### src/rtl/biquad_coeff_bank.sv
// WISHBONE coefficient staging bank: software stages per-channel biquad coefficients,
// then one commit streams them into the selected filter cores and pulses their update inputs.
module biquad_coeff_bank #(
  parameter int NCH        = 4,
  parameter int NCOEFF     = 8,
  parameter int COEFF_BITS = 18,
  parameter int ADR_BITS   = 10
) (
  input  logic                      clk_i,
  input  logic                      rst_ni,
  input  logic                      wb_cyc_i,
  input  logic                      wb_stb_i,
  input  logic                      wb_we_i,
  input  logic [ADR_BITS-1:0]       wb_adr_i,
  input  logic [31:0]               wb_dat_i,
  input  logic [3:0]                wb_sel_i,
  output logic                      wb_ack_o,
  output logic                      wb_err_o,
  output logic                      wb_rty_o,
  output logic [31:0]               wb_dat_o,
  input  logic                      global_update_i,
  output logic [COEFF_BITS-1:0]     coeff_dat_o,
  output logic [$clog2(NCOEFF)-1:0] coeff_adr_o,
  output logic [NCH-1:0]            coeff_wr_o,
  output logic [NCH-1:0]            coeff_update_o,
  output logic                      busy_o
);

  localparam int KW   = $clog2(NCOEFF);
  localparam int CHW  = (NCH > 1) ? $clog2(NCH) : 1;
  localparam int OFFW = ADR_BITS - 3;

  typedef enum logic [1:0] {IDLE, LOAD, UPDATE} state_t;

  state_t                state, next_state;
  logic [COEFF_BITS-1:0] stage [NCH][NCOEFF];
  logic [NCH-1:0]        mask;
  logic                  done, overrun, pending;
  logic [CHW-1:0]        cnt_ch;
  logic [KW-1:0]         cnt_k;
  logic [NCH-1:0]        wr_nxt, upd_nxt;

  logic [OFFW-1:0]       word_off;
  logic [OFFW-KW-1:0]    ch_sel;
  logic [KW-1:0]         k_sel;
  logic                  ctrl_hit, status_hit, coeff_hit;
  logic                  wb_req, stall, accept, wr_en, start_req, last_word;
  logic [31:0]           rd_data;
  logic                  unused_bits;

  assign word_off   = wb_adr_i[ADR_BITS-2:2];
  assign ch_sel     = word_off[OFFW-1:KW];
  assign k_sel      = word_off[KW-1:0];
  assign ctrl_hit   = !wb_adr_i[ADR_BITS-1] && (word_off == '0);
  assign status_hit = !wb_adr_i[ADR_BITS-1] && (word_off == OFFW'(1));
  assign coeff_hit  = wb_adr_i[ADR_BITS-1] && (32'(ch_sel) < NCH);

  // Coefficient writes must not race the sequencer, so they are held off (no ack) until IDLE.
  assign wb_req    = wb_cyc_i && wb_stb_i;
  assign stall     = wb_req && wb_we_i && coeff_hit && (state != IDLE);
  assign accept    = wb_req && !wb_ack_o && !stall;
  assign wr_en     = accept && wb_we_i && wb_sel_i[0];
  assign start_req = wr_en && ctrl_hit && wb_dat_i[31];
  assign last_word = (cnt_ch == CHW'(NCH-1)) && (cnt_k == KW'(NCOEFF-1));

  assign wb_err_o    = 1'b0;
  assign wb_rty_o    = 1'b0;
  assign busy_o      = (state != IDLE);
  assign unused_bits = ^{wb_sel_i[3:1], wb_adr_i[1:0]};

  always_comb begin
    rd_data = '0;
    if (ctrl_hit)
      rd_data = 32'(mask);
    else if (status_hit)
      rd_data = {29'd0, overrun, done, busy_o};
    else if (coeff_hit)
      rd_data = 32'(stage[ch_sel[CHW-1:0]][k_sel]);
  end

  always_ff @(posedge clk_i or negedge rst_ni) begin
    if (!rst_ni)
      state <= IDLE;
    else
      state <= next_state;
  end

  always_comb begin
    next_state = state;
    case (state)
      IDLE:    if (start_req) next_state = LOAD;
      LOAD:    if (last_word) next_state = UPDATE;
      UPDATE:  next_state = IDLE;
      default: next_state = IDLE;
    endcase
  end

  always_comb begin
    wr_nxt  = '0;
    upd_nxt = '0;
    case (state)
      LOAD:    wr_nxt  = mask[cnt_ch] ? (NCH'(1) << cnt_ch) : '0;
      UPDATE:  upd_nxt = mask;
      IDLE:    if (global_update_i || pending) upd_nxt = '1;
      default: ;
    endcase
  end

  always_ff @(posedge clk_i or negedge rst_ni) begin
    if (!rst_ni) begin
      coeff_wr_o     <= '0;
      coeff_update_o <= '0;
      coeff_dat_o    <= '0;
      coeff_adr_o    <= '0;
      cnt_ch         <= '0;
      cnt_k          <= '0;
      pending        <= 1'b0;
    end else begin
      coeff_wr_o     <= wr_nxt;
      coeff_update_o <= upd_nxt;
      if (state == LOAD) begin
        coeff_dat_o <= stage[cnt_ch][cnt_k];
        coeff_adr_o <= cnt_k;
        cnt_k       <= cnt_k + 1'b1;
        if (&cnt_k) cnt_ch <= cnt_ch + 1'b1;
      end else begin
        cnt_ch <= '0;
        cnt_k  <= '0;
      end
      // Requests arriving mid-commit collapse into one all-ones pulse back in IDLE.
      if (state == IDLE)
        pending <= 1'b0;
      else if (global_update_i)
        pending <= 1'b1;
    end
  end

  always_ff @(posedge clk_i or negedge rst_ni) begin
    if (!rst_ni) begin
      wb_ack_o <= 1'b0;
      wb_dat_o <= '0;
      mask     <= '0;
      done     <= 1'b0;
      overrun  <= 1'b0;
      for (int c = 0; c < NCH; c++)
        for (int k = 0; k < NCOEFF; k++)
          stage[c][k] <= '0;
    end else begin
      wb_ack_o <= accept;
      if (accept) wb_dat_o <= wb_we_i ? 32'd0 : rd_data;
      if (wr_en && coeff_hit)
        stage[ch_sel[CHW-1:0]][k_sel] <= wb_dat_i[COEFF_BITS-1:0];
      if (wr_en && ctrl_hit && state == IDLE)
        mask <= wb_dat_i[NCH-1:0];
      if (wr_en && status_hit && wb_dat_i[1]) done <= 1'b0;
      if (wr_en && status_hit && wb_dat_i[2]) overrun <= 1'b0;
      if (start_req && state == IDLE) done <= 1'b0;
      if (start_req && state != IDLE) overrun <= 1'b1;
      if (state == UPDATE) done <= 1'b1;
    end
  end

endmodule

### config.mk
export PLATFORM = ihp-sg13g2
export DESIGN_NAME = biquad_coeff_bank
export DESIGN_NICKNAME = d
export VERILOG_FILES = /design/src/rtl/biquad_coeff_bank.sv
export SDC_FILE = /design/constraint.sdc
export NUM_CORES = 1
export LEC_CHECK = 0
export BUFFER_PORTS_ARGS = -buffer_cell sg13g2_buf_4
export CAP_MARGIN = 20
export CORE_MARGIN = 17
export CORE_UTILIZATION = 63
export CTS_BUF_LIST = sg13g2_buf_8
export CTS_CLUSTER_DIAMETER = 60
export DETAILED_ROUTE_END_ITERATION = 8
export HOLD_SLACK_MARGIN = 0.12
export PLACE_DENSITY = 0.95
export SYNTH_ARGS = -nofsm -noshare
export SYNTH_HDL_FRONTEND = slang
export SYNTH_SLANG_ARGS = --single-unit
### constraint.sdc
create_clock -name clk_i -period 1.8 [get_ports clk_i]
set_input_delay 0.18 -clock clk_i [delete_from_list [all_inputs] [get_ports clk_i]]
set_output_delay 0.18 -clock clk_i [all_outputs]
set_load 0.1 [all_outputs]
==> results by group, run 1 <==
Detailed routing
  – Post-route DRC: 0
  – Final ANT Viol Nets: 0
  – 1st-iter DRT viols: ~3.4k
  – DR WL Metal4: ~27 mm
  – DRT Metal2 WL: about 75 mm
  – Final wirelength: roughly 170 mm
  – Vias per cell: around 9.3
  – Metal3 Wirelength: between 60 and 70 mm
  – Drt first pass iters: 5
  – DR WL/cell: 60.5 µm
  – Vias: ~26k

STA
  – Final setup violation count: 0
  – Max-fanout violation count: 1
  – Slew Viols, Final: 0
  – Tcrit/Tclk final: 98.7%
  – Actual slew at the worst max-slew pin: between 0.4 and 0.5 ns
  – Fmax achieved: 563 MHz
  – Fin crit period: about 1.8 ns
  – Clock Skew: 0.0108 ns
  – WHS: approximately 0.23 ns
  – Fin. Hold Viols: 0
  – Setup TNS: 0 ns
  – Slew margin rel.: around 83%

Setup path
  – Worst stage delay on the critical path: approximately 0.32 ns
  – Critical path required time: just over 2 ns
  – Startpoint types: flip-flop
  – Critical path fanouts, max: 8
  – Crit. End Element: flip-flop
  – CP max-delay cell: buf_1
  – Register-to-Register Path Depth: 8
  – Worst reg2reg startpoint: wb_ack_o
  – Critical path depth in cells: 8
  – CP Cell Sequence: nand3b_1 -> nor3_2 -> buf_8 -> nand4_1 -> buf_2 -> nor2_1 -> buf_1 -> mux2_1
  – FF-to-FF setup slack: 0.02 ns
  – WS Path Type: reg -> reg
  – Worst reg2reg endpoint: stage[323]
  – Crit path max-delay family: simple AND/OR/NAND/NOR gates
  – Critical Path AT: 2.04 ns
  – Crit path buf inv count: 3

Min path
  – Worst hold path class: in -> reg
  – Hold Path End: wb_dat_o[17]
  – Hold depth: 4
  – Hold path start: wb_adr_i[3]

Power and ir drop
  – Total power: 29.3 mW
  – Power Density: ~430 nW/µm²
  – Max VDD drop: roughly 12000 µV
  – Leakage power: between 2000 and 2500 nW

Placed design
  – Placed cell areas: around 65000 µm²
  – Routability Congestion: 0.529
  – HPWL after detailed placement: approximately 110 mm
  – I/O Buffers: 82

Global routing
  – GR Metal4 Demand/Resource: under 10%
  – Total grt overflow: 0
  – Largest net degree at the start of global routing: 17
  – Initial antenna violation count: 0
  – GRT Total Usage: about 18%
  – Vias in the first global route: 25.1k
  – Metal3 Use GR: around a quarter
  – Global-route wire length before repair: about 240 mm
  – Top Usage Layer GRT: Metal2
  – GR Util Metal2: 43.4%

Layout
  – Multi-input logic area: roughly 27000 µm²
  – # fillers: roughly 3.4k
  – Commonest non-fill, non-tap cells in the layout: dfrbpq_1 (638), mux2_1 (629), buf_1 (332)
  – Final non-filler cell area: 67800 µm²
  – Share of post-route cells with drive strength above 1: roughly 15%
  – Syn-to-layout area delta: 10.2%
  – End-of-flow core utilization: 70.1%
  – Register area: 31300 µm²
  – Layout Nets: approximately 2.8k
  – Most common cell after layout, fill and taps aside: dfrbpq_1
  – Antenna cells: 0

CTS
  – Clock transition at the registers of the reported paths: around 0.04 ns
  – Htree depth: 4
  – Inserted Clock Buffers: between 90 and 100
  – CTS Root Cell: buf_8
  – CTS max path bufs: 3
  – CTS tree: built
  – Worst skew pair latency: 0.39 ns
  – # clock sinks: between 600 and 700

Floorplanning
  – Die span in x: approximately 350 µm
  – IO Pins: 117
  – Chip height: roughly 350 µm
  – Initial Util: 63.6%
  – # rows: between 80 and 90
  – Die area: 120000 µm²
  – Tap cells: 0
  – Core Region: between 90000 and 100000 µm²

Synthesis
  – Synthesis Warnings: 1
  – Mapped Area: 61500 µm²
  – Synth top area cells: dfrbpq_1 (51%), mux2_1 (19%), mux4_1 (18%)
  – Synth area leader: dfrbpq_1
  – Seq cells post-synth: 638
  – Syn avg cell area: about 27 µm²
  – Cells after synthesis: ~2.3k
  – Synth top area share: between 50% and 60%
  – Sequential share of the synthesized area: about half
  – Yosys cell types: 36

Run status
  – Status: finished, violations left
  – Failing checks: max-fanout violations

Job
  – Max_cap viols: 0
## kinds of logic (layout without fill, tap and decap cells)
| kind of cell | Yosys count | count (layout) | share of synthesized area, % |
|---|---|---|---|
| other | 1 | 16 | 0.0118 |
| AO/OA/AOI/OAI | 163 | 163 | 2.62 |
| multiplexers | 916 | 916 | 36.3 |
| buffers and inverters | 308 | 788 | 5.87 |
| AND/OR/NAND/NOR | 286 | 286 | 4.31 |
| flip-flops | 638 | 638 | 50.8 |
| XOR/XNOR | 3 | 3 | 0.0708 |
## synth_stat cells
cell type and count:
nand3_1 7, mux2_1 629, a22oi_1 26, a221oi_1 8
dfrbpq_1 638, buf_4 43, nor4_1 33, a21oi_1 13
buf_1 123, or3_1 2, tielo 1, nor2_1 50
inv_2 2, nor2_2 10, buf_16 2, or2_1 77
nand3b_1 6, o21ai_1 104, nor3_2 2, inv_1 17
and2_1 11, nand2_1 28, nand2b_1 14, nand4_1 7
and3_1 3, and4_1 4, buf_8 55, nor2b_1 15
buf_2 65, nor3_1 13, or4_1 3, a21o_1 12
nor4_2 1, mux4_1 287, inv_4 1, xnor2_1 3
## layout make-up
type	instances	share of cell area, %
multi-input cells	1368	39.4
inverters	20	0.174
tie cells	16	0.171
flip-flops and latches	638	46.1
repair buffers	644	10.1
clock buffers	115	4.00
clock inverters	9	0.0803
## report_power, final
part           switching (mW)  internal, mW
Sequential             0.0261          19.2
Clock                    3.97          4.71
Combinational           0.828         0.599
Total                    4.82          24.5
## flip-flops by register name (all words and copies together) (netlist names), 2 cells and up
register	flops
cnt_k	3
stage	576
coeff_adr_o	3
cnt_ch	2
coeff_dat_o	18
mask	4
coeff_update_o	4
wb_dat_o	18
state	2
coeff_wr_o	4
## through the flow
stage / cells / setup slack [ns]
after floorplan: 2330 / 0.221
after global placement: 2659 / 0.0555
after detailed placement: 2660 / -0.0223
after CTS: 2807 / 0.00574
after global routing: 2810 / -0.0283
final: 2810 / 0.0229
## how the worst max path moves through the flow
| stage | start | slack (ns) | endpoint |
|---|---|---|---|
| after global placement | cnt_k[2] | 0.06 | coeff_dat_o[6] |
| final | wb_ack_o | 0.02 | stage[323] |
| after CTS | wb_ack_o | 0.006 | stage[386] |
| after global routing | wb_ack_o | -0.03 | stage[279] |
| after floorplan | wb_ack_o | 0.22 | stage[100] |
| after detailed placement | cnt_k[2] | -0.02 | coeff_dat_o[6] |
## metal layers
layer | vias up | share of wire (%)
Metal5 | - | 0.72
Metal2 | 13000 | 44
Metal3 | 2676 | 40
Metal4 | 121 | 16
Metal1 | 10500 | -
## tightest hold or removal path, stage by stage
cell and delay (ns):
buf_4 0.11, nor3_1 0.07, o21ai_1 0.09, a21o_1 0.10
## timing repair
action | CTS | global route
endpoints found under the hold margin | 97 | 0
setup endpoints to repair | 11 | 208
setup buffers | 0 | 4
pin swaps | 0 | 2
hold buffers | 23 | 0
cloned | 0 | 0
gates resized for setup | 5 | 11
(Power assumes the default switching activity.)
==> run 2, diff against run 1 <==
CORE_UTILIZATION = 45   (was 63)
PLACE_DENSITY = 0.74   (was 0.95)
==> run 2 against run 1 <==
The run still ends with max-fanout violations unresolved. Clock skew is 0.0082 ns higher. Sequential share of layout area down 0.74 points. Maximum frequency increased by 1.8%. Global-route usage is 6.3 points lower. Combinational power decreased by 3%. Design area up 1.6%. Utilization is 19 points lower. Flip-flop and latch count unchanged.
==> results by group, run 2 (synthesized netlist as in run 1, its figures left out) <==
Placed design
  – Pre-CTS setup slack: -0.0132 ns (+0.00915 ns)
  – I/O Buffers: 82 (unchanged)
  – HPWL after detailed placement: 113 mm (+1.5%)
  – DP Cell Count: 2690 (+1.1%)
  – Routability Congestion: 0.513 (-3.0%)

STA
  – Clock Skew: 0.0190 ns (+0.00822 ns)
  – RSZ-0062 raised after global routing: false
  – Fmax achieved: 573 MHz (+1.8%)
  – Setup TNS: 0 ns (unchanged)
  – Tcrit/Tclk final: 97.0% (-1.8 points)
  – Final setup violation count: 0 (unchanged)
  – Setup WS post-layout: 0.0544 ns (+0.0315 ns)
  – WHS: 0.168 ns (-0.0588 ns)
  – Slew Viols, Final: 0 (unchanged)
  – Max-fanout violation count: 1 (unchanged)
  – Slew margin rel.: 77.5% (-5.6 points)
  – Fin. Hold Viols: 0 (unchanged)
  – Fin crit period: 1.75 ns (-0.0315 ns)
  – Actual slew at the worst max-slew pin: 0.563 ns (+0.140 ns)

Min path
  – Worst hold path class: in -> async

Setup path
  – CP Cell Sequence: dlygate4sd3_1 -> buf_4 -> nand2_1 -> nor2_2 -> nand4_1 -> buf_2 -> nor2b_1 -> buf_1 -> mux2_1
  – Critical path required time: 2.07 ns (about the same)
  – Critical Path AT: 2.02 ns (-0.02 ns)
  – Critical path fanouts, max: 8 (unchanged)
  – CP max-delay cell: dlygate4sd3_1
  – Crit path max-delay family: buffers and inverters
  – WS Path Type: in -> reg
  – Crit path buf inv count: 4 (+1)
  – Worst stage delay on the critical path: 0.35 ns (+0.03 ns)
  – Crit. End Element: flip-flop
  – Startpoint types: input port

Detailed routing
  – Final ANT Viol Nets: 0 (unchanged)
  – Final wirelength: 149 mm (-13%)
  – DR WL/cell: 51.9 µm (-14%)
  – 1st-iter DRT viols: 1692 (-50%)
  – DR WL Metal4: 7.76 mm (-71%)
  – Metal3 Wirelength: 67.5 mm (+0.45%)
  – Vias per cell: 7.98 (-15%)
  – DRT Metal2 WL: 73.1 mm (-2.5%)
  – Post-route DRC: 0 (unchanged)
  – Vias: 22.9k (-13%)
  – Drt first pass iters: 5 (unchanged)

Floorplanning
  – Die span in x: 404 µm (+17%)
  – Die area: 163000 µm² (+36%)
  – # rows: 97 (+18%)
  – Initial Util: 45.5% (-18 points)
  – Core Region: 135000 µm² (+40%)
  – Chip height: 404 µm (+17%)
  – Tap cells: 0 (unchanged)
  – IO Pins: 117 (unchanged)

Layout
  – Max FFs per register: 576 (unchanged)
  – Syn-to-layout area delta: 12.0%
  – Biggest register: stage
  – Biggest regs: stage x576, coeff_dat_o x18, wb_dat_o x18
  – Antenna cells: 0 (unchanged)
  – Layout Nets: 2883 (+1.5%)
  – Non-filler instance count after layout: 2865 (+2.0%)
  – Commonest non-fill, non-tap cells in the layout: dfrbpq_1 (637), mux2_1 (629), buf_1 (336)
  – Multi-input logic area: 26700 µm² (-0.12%)
  – Most common cell after layout, fill and taps aside: dfrbpq_1
  – Share of post-route cells with drive strength above 1: 16.4% (+1.2 points)
  – Register area: 31300 µm² (about the same)
  – # fillers: 6892 (+100%)

CTS
  – CTS tree: built
  – Clock transition at the registers of the reported paths: 0.03 ns (about the same)
  – Inserted Clock Buffers: 106 (+7.1%)
  – CTS Root Cell: buf_8
  – Htree depth: 4 (unchanged)
  – # clock sinks: 638 (unchanged)
  – CTS max path bufs: 3 (unchanged)
  – Worst skew pair latency: 0.40 ns (about the same)

Global routing
  – Vias in the first global route: 23.7k (-5.8%)
  – Global-route wire length before repair: 211 mm (-12%)
  – Total grt overflow: 0 (unchanged)
  – Initial antenna violation count: 0 (unchanged)
  – Largest net degree at the start of global routing: 17 (unchanged)
  – GRT Total Usage: 11.5% (-6.3 points)

Power and ir drop
  – Leakage power: 4670 nW (+95%)
  – Max VDD drop: 10400 µV (-16%)
  – Power Density: 429 nW/µm² (-0.71%)
  – Total power: 29.6 mW (+0.93%)

Run status
  – Failing checks: max-fanout violations
  – Status: finished, violations left

Job
  – Max_cap viols: 0 (unchanged)
[run 2: cell types whose count changed in the layout (fill, tap and decap cells not counted), moves of 2 or more]
cell / previous run / this run
inv_1: 23 / 26
inv_8: 0 / 3
buf_8: 165 / 191
nor4_2: 3 / 1
nor4_1: 31 / 33
buf_16: 0 / 7
buf_2: 104 / 110
buf_1: 332 / 336
inv_2: 5 / 8
[run 2: final timing paths]
kind                              from          end  slack (ns)  cells past startpoint
setup / recovery               wb_we_i    stage[96]        0.05                      9
hold / removal                  rst_ni   stage[433]        0.17                      2
setup reg to reg              state[0]    stage[96]        0.05                      8
hold reg to reg            wb_dat_o[7]  wb_dat_o[7]        0.29                      2
max in group asynchronous       rst_ni   stage[111]        0.98                      5
min in group clk_i         wb_adr_i[7]      overrun        0.20                      5
[run 2: layer usage]
metal	GRT usage [%]	vias to the layer above	share of wire, %
Metal1	-	10600	-
Metal2	27.1	11400	49
Metal5	0.0289	-	0.14
Metal4	0.908	21	5.2
Metal3	18.8	827	45
[run 2: power by group]
group / total [mW] / internal [mW] / switching [mW]
Combinational: 1.39 / 0.602 / 0.784
Clock: 8.99 / 5.08 / 3.91
Sequential: 19.2 / 19.2 / 0.0199
[run 2: final cells by class]
type                    instances  area share, %
inverters                      20          0.171
clock inverters                19          0.229
clock buffers                 123           4.21
multi-input cells            1368           38.7
tie cells                      16          0.168
flip-flops and latches        638           45.3
repair buffers                681           11.2
[run 2: repair_timing]
action / 4_1_cts / 5_1_grt
resized for setup: 0 / 1
pin swaps: 0 / 3
setup buffers: 3 / 6
gates cloned: 0 / 0
hold buffers: 24 / 0
endpoints found under the hold margin: 180 / 0
endpoints found under the setup margin: 1 / 18
[run 2: per-stage QoR]
| step | area [µm²] | util [%] |
|---|---|---|
| 2_1_floorplan | 61600 | - |
| 3_3_place_gp | 65400 | 48.3 |
| 3_5_place_dp | 65400 | 48.3 |
| 4_1_cts | 68900 | 50.9 |
| 5_1_grt | 68900 | 50.9 |
| 6_report | 68900 | 50.9 |
==> run 3, diff against run 2 <==
CORE_UTILIZATION = 40   (was 45)
CTS_BUF_LIST = sg13g2_buf_16   (was sg13g2_buf_8)
PLACE_DENSITY = 0.68   (was 0.74)
==> run 3 against run 2 <==
The flow still finishes with violations (max-fanout violations). Worst setup slack better by 0.033 ns. Utilization decreased by 4.3 points. Wire length increased by 3.4%. Register-to-register slack gained 0.06 ns. Die area up 11%. Critical path depth unchanged. Maximum frequency increased by 1.9%. First-iteration DRC count is 5.6% lower. Non-clock buffer count shrank 38. Design area is 3.2% higher. Sequential power is essentially flat. Global-route usage fell by 0.78 points. Critical endpoint is now stage[154].
==> results by group, run 3 (synthesized netlist as in run 1, its figures left out) <==
Run status
  – Status: finished, violations left
  – Failing checks: max-fanout violations

Detailed routing
  – Vias per cell: 7.94 (-0.60%)
  – Final wirelength: 154 mm (+3.4%)
  – DR WL/cell: 54.0 µm (+4.1%)
  – 1st-iter DRT viols: 1597 (-5.6%)
  – Metal3 Wirelength: 71.7 mm (+6.2%)
  – Post-route DRC: 0 (unchanged)
  – DR WL Metal4: 5.94 mm (-23%)
  – Drt first pass iters: 5 (unchanged)
  – Vias: 22.6k (-1.3%)
  – Final ANT Viol Nets: 0 (unchanged)
  – DRT Metal2 WL: 75.8 mm (+3.7%)
  – Highest routed layer: Metal5

Power and ir drop
  – Combinational share of power: 4.0% (-0.7 points)
  – Power Density: 493 nW/µm² (+15%)
  – Clk pwr share: 41.1% (+11 points)
  – Internal: 29.4 mW (+18%)
  – Psw: 5.66 mW (+20%)
  – Flop pwr share: 54.9% (-10 points)
  – Switching Share: 16.1% (+0.21 points)
  – Total power: 35.1 mW (+19%)
  – Max VDD drop: 13700 µV (+31%)
  – Leakage power: 5660 nW (+21%)

Global routing
  – Vias in the first global route: 23.5k (-0.88%)
  – Initial antenna violation count: 0 (unchanged)
  – Largest net degree at the start of global routing: 17 (unchanged)
  – Global-route wire length before repair: 216 mm (+2.6%)
  – GRT Total Usage: 10.7% (-0.78 points)
  – Total grt overflow: 0 (unchanged)

Layout
  – Biggest register: stage
  – Most common cell after layout, fill and taps aside: dfrbpq_1
  – # fillers: 8144 (+18%)
  – Max FFs per register: 576 (unchanged)
  – Antenna cells: 0 (unchanged)
  – Share of post-route cells with drive strength above 1: 16.4% (about the same)
  – Layout Nets: 2851 (-1.1%)
  – Commonest non-fill, non-tap cells in the layout: dfrbpq_1 (637), mux2_1 (629), buf_1 (314)
  – Biggest regs: stage x576, coeff_dat_o x18, wb_dat_o x18
  – Syn-to-layout area delta: 15.7%

STA
  – Fmax achieved: 584 MHz (+1.9%)
  – Slew margin rel.: 75.9% (-1.7 points)
  – Final setup violation count: 0 (unchanged)
  – Tcrit/Tclk final: 95.1% (-1.8 points)
  – Actual slew at the worst max-slew pin: 0.604 ns (+0.0415 ns)
  – Fin crit period: 1.71 ns (-0.0332 ns)
  – Setup WS post-layout: 0.0877 ns (+0.0332 ns)
  – Slew Viols, Final: 0 (unchanged)
  – Clock Skew: 0.0130 ns (-0.00596 ns)
  – Max-fanout violation count: 1 (unchanged)
  – Fin. Hold Viols: 0 (unchanged)

Floorplanning
  – Tap cells: 0 (unchanged)
  – Core Region: 152000 µm² (+13%)
  – Die span in x: 426 µm (+5.6%)
  – Initial Util: 40.3% (-5.1 points)
  – IO Pins: 117 (unchanged)
  – # rows: 103 (+6.2%)
  – Chip height: 426 µm (+5.6%)
  – Die area: 182000 µm² (+11%)

Job
  – Max_cap viols: 0 (unchanged)

CTS
  – Clock transition at the registers of the reported paths: 0.02 ns (about the same)
  – Inserted Clock Buffers: 112 (+5.7%)
  – Htree depth: 4 (unchanged)
  – CTS Root Cell: buf_16
  – CTS tree: built
  – CTS max path bufs: 3 (unchanged)
  – # clock sinks: 638 (unchanged)
  – Worst skew pair latency: 0.36 ns (-0.04 ns)

Setup path
  – Worst stage delay on the critical path: 0.35 ns (about the same)
  – Cell mode on critical path: buf_2
  – Crit path max-delay family: buffers and inverters
  – CP max-delay cell: dlygate4sd3_1
  – Startpoint types: input port
  – Critical Path AT: 1.94 ns (-0.08 ns)
  – WS Path Type: in -> reg
  – Critical path required time: 2.03 ns (-0.04 ns)
  – Crit path buf inv count: 4 (unchanged)
  – Critical path fanouts, max: 7 (-1)
  – CP Cell Sequence: dlygate4sd3_1 -> buf_4 -> nand2_1 -> nor2_2 -> nand4_1 -> buf_2 -> nor2_1 -> buf_2 -> mux2_1
  – Critical path depth in cells: 9 (unchanged)
  – Register-to-Register Path Depth: 8 (unchanged)
  – Crit. End Element: flip-flop

Placed design
  – I/O Buffers: 82 (unchanged)
  – Routability Congestion: 0.503 (-1.9%)
  – Pre-CTS setup slack: -0.0806 ns (-0.0674 ns)
  – HPWL after detailed placement: 114 mm (+1.2%)

Min path
  – Worst hold path class: in -> reg
  – Hold depth: 6
## run 3: cell types whose count changed in the layout (fill, tap and decap cells not counted), sizes merged
cell and change:
buf -44, inv +25
## run 3: area by class of cell
type	instances	area, µm²	area share (%)
clock buffers	117	5310	7.46
clock inverters	44	361	0.507
inverters	20	118	0.166
multi-input cells	1368	26700	37.5
flip-flops and latches	638	31300	43.9
tie cells	16	116	0.163
repair buffers	643	7350	10.3
## run 3: worst paths after layout
kind / start / to / slack [ns]
setup / recovery: wb_we_i / stage[154] / 0.09
hold / removal: wb_adr_i[7] / wb_dat_o[3] / 0.22
setup reg to reg: wb_ack_o / stage[154] / 0.11
hold reg to reg: wb_dat_o[16] / wb_dat_o[16] / 0.29
max in group asynchronous: rst_ni / stage[254] / 0.58
min in group asynchronous: rst_ni / coeff_dat_o[13] / 0.48
## run 3: power groups by stage
stage | Combinational (mW) | Clock (mW) | Sequential [mW]
floorplan | 0.746 | 0 | 19.5
global placement | 1.31 | 0 | 19.4
detailed placement | 1.34 | 0 | 19.4
CTS | 1.37 | 14.4 | 19.3
global route | 1.46 | 14.9 | 19.3
finish | 1.39 | 14.4 | 19.3
## run 3: layer usage
layer	vias to the layer above	global-route usage, %
Metal5	-	0.0130
Metal4	12	0.592
Metal3	697	17.9
Metal2	11400	25.0
Metal1	10500	-
## run 3: per-stage QoR
stage / hold WS [ns] / area (µm²) / util [%] / TNS (ns) / cells
after floorplan: 0.277 / 61600 / - / 0 / 2330
after global placement: 0.285 / 65000 / 42.6 / -0.0735 / 2657
final: 0.220 / 71200 / 46.7 / 0 / 2846
after global routing: 0.134 / 71200 / 46.7 / -0.0426 / 2846
after detailed placement: 0.294 / 65000 / 42.6 / -0.137 / 2657
after CTS: 0.140 / 71100 / 46.6 / 0 / 2842
## run 3: timing repair
action                     CTS  global route
hold endpoints to repair    91             0
pin swaps                    0             2
setup endpoints to repair    5            88
hold buffers                24             0
resized for setup            1             4
gates cloned                 0             0
setup buffers                0             4
## run 3: worst min-delay path: stages
cell,delay [ns]
buf_4,0.07
nor4_2,0.05
nand3_1,0.08
nor4_1,0.06
a21oi_1,0.05
o21ai_1,0.04
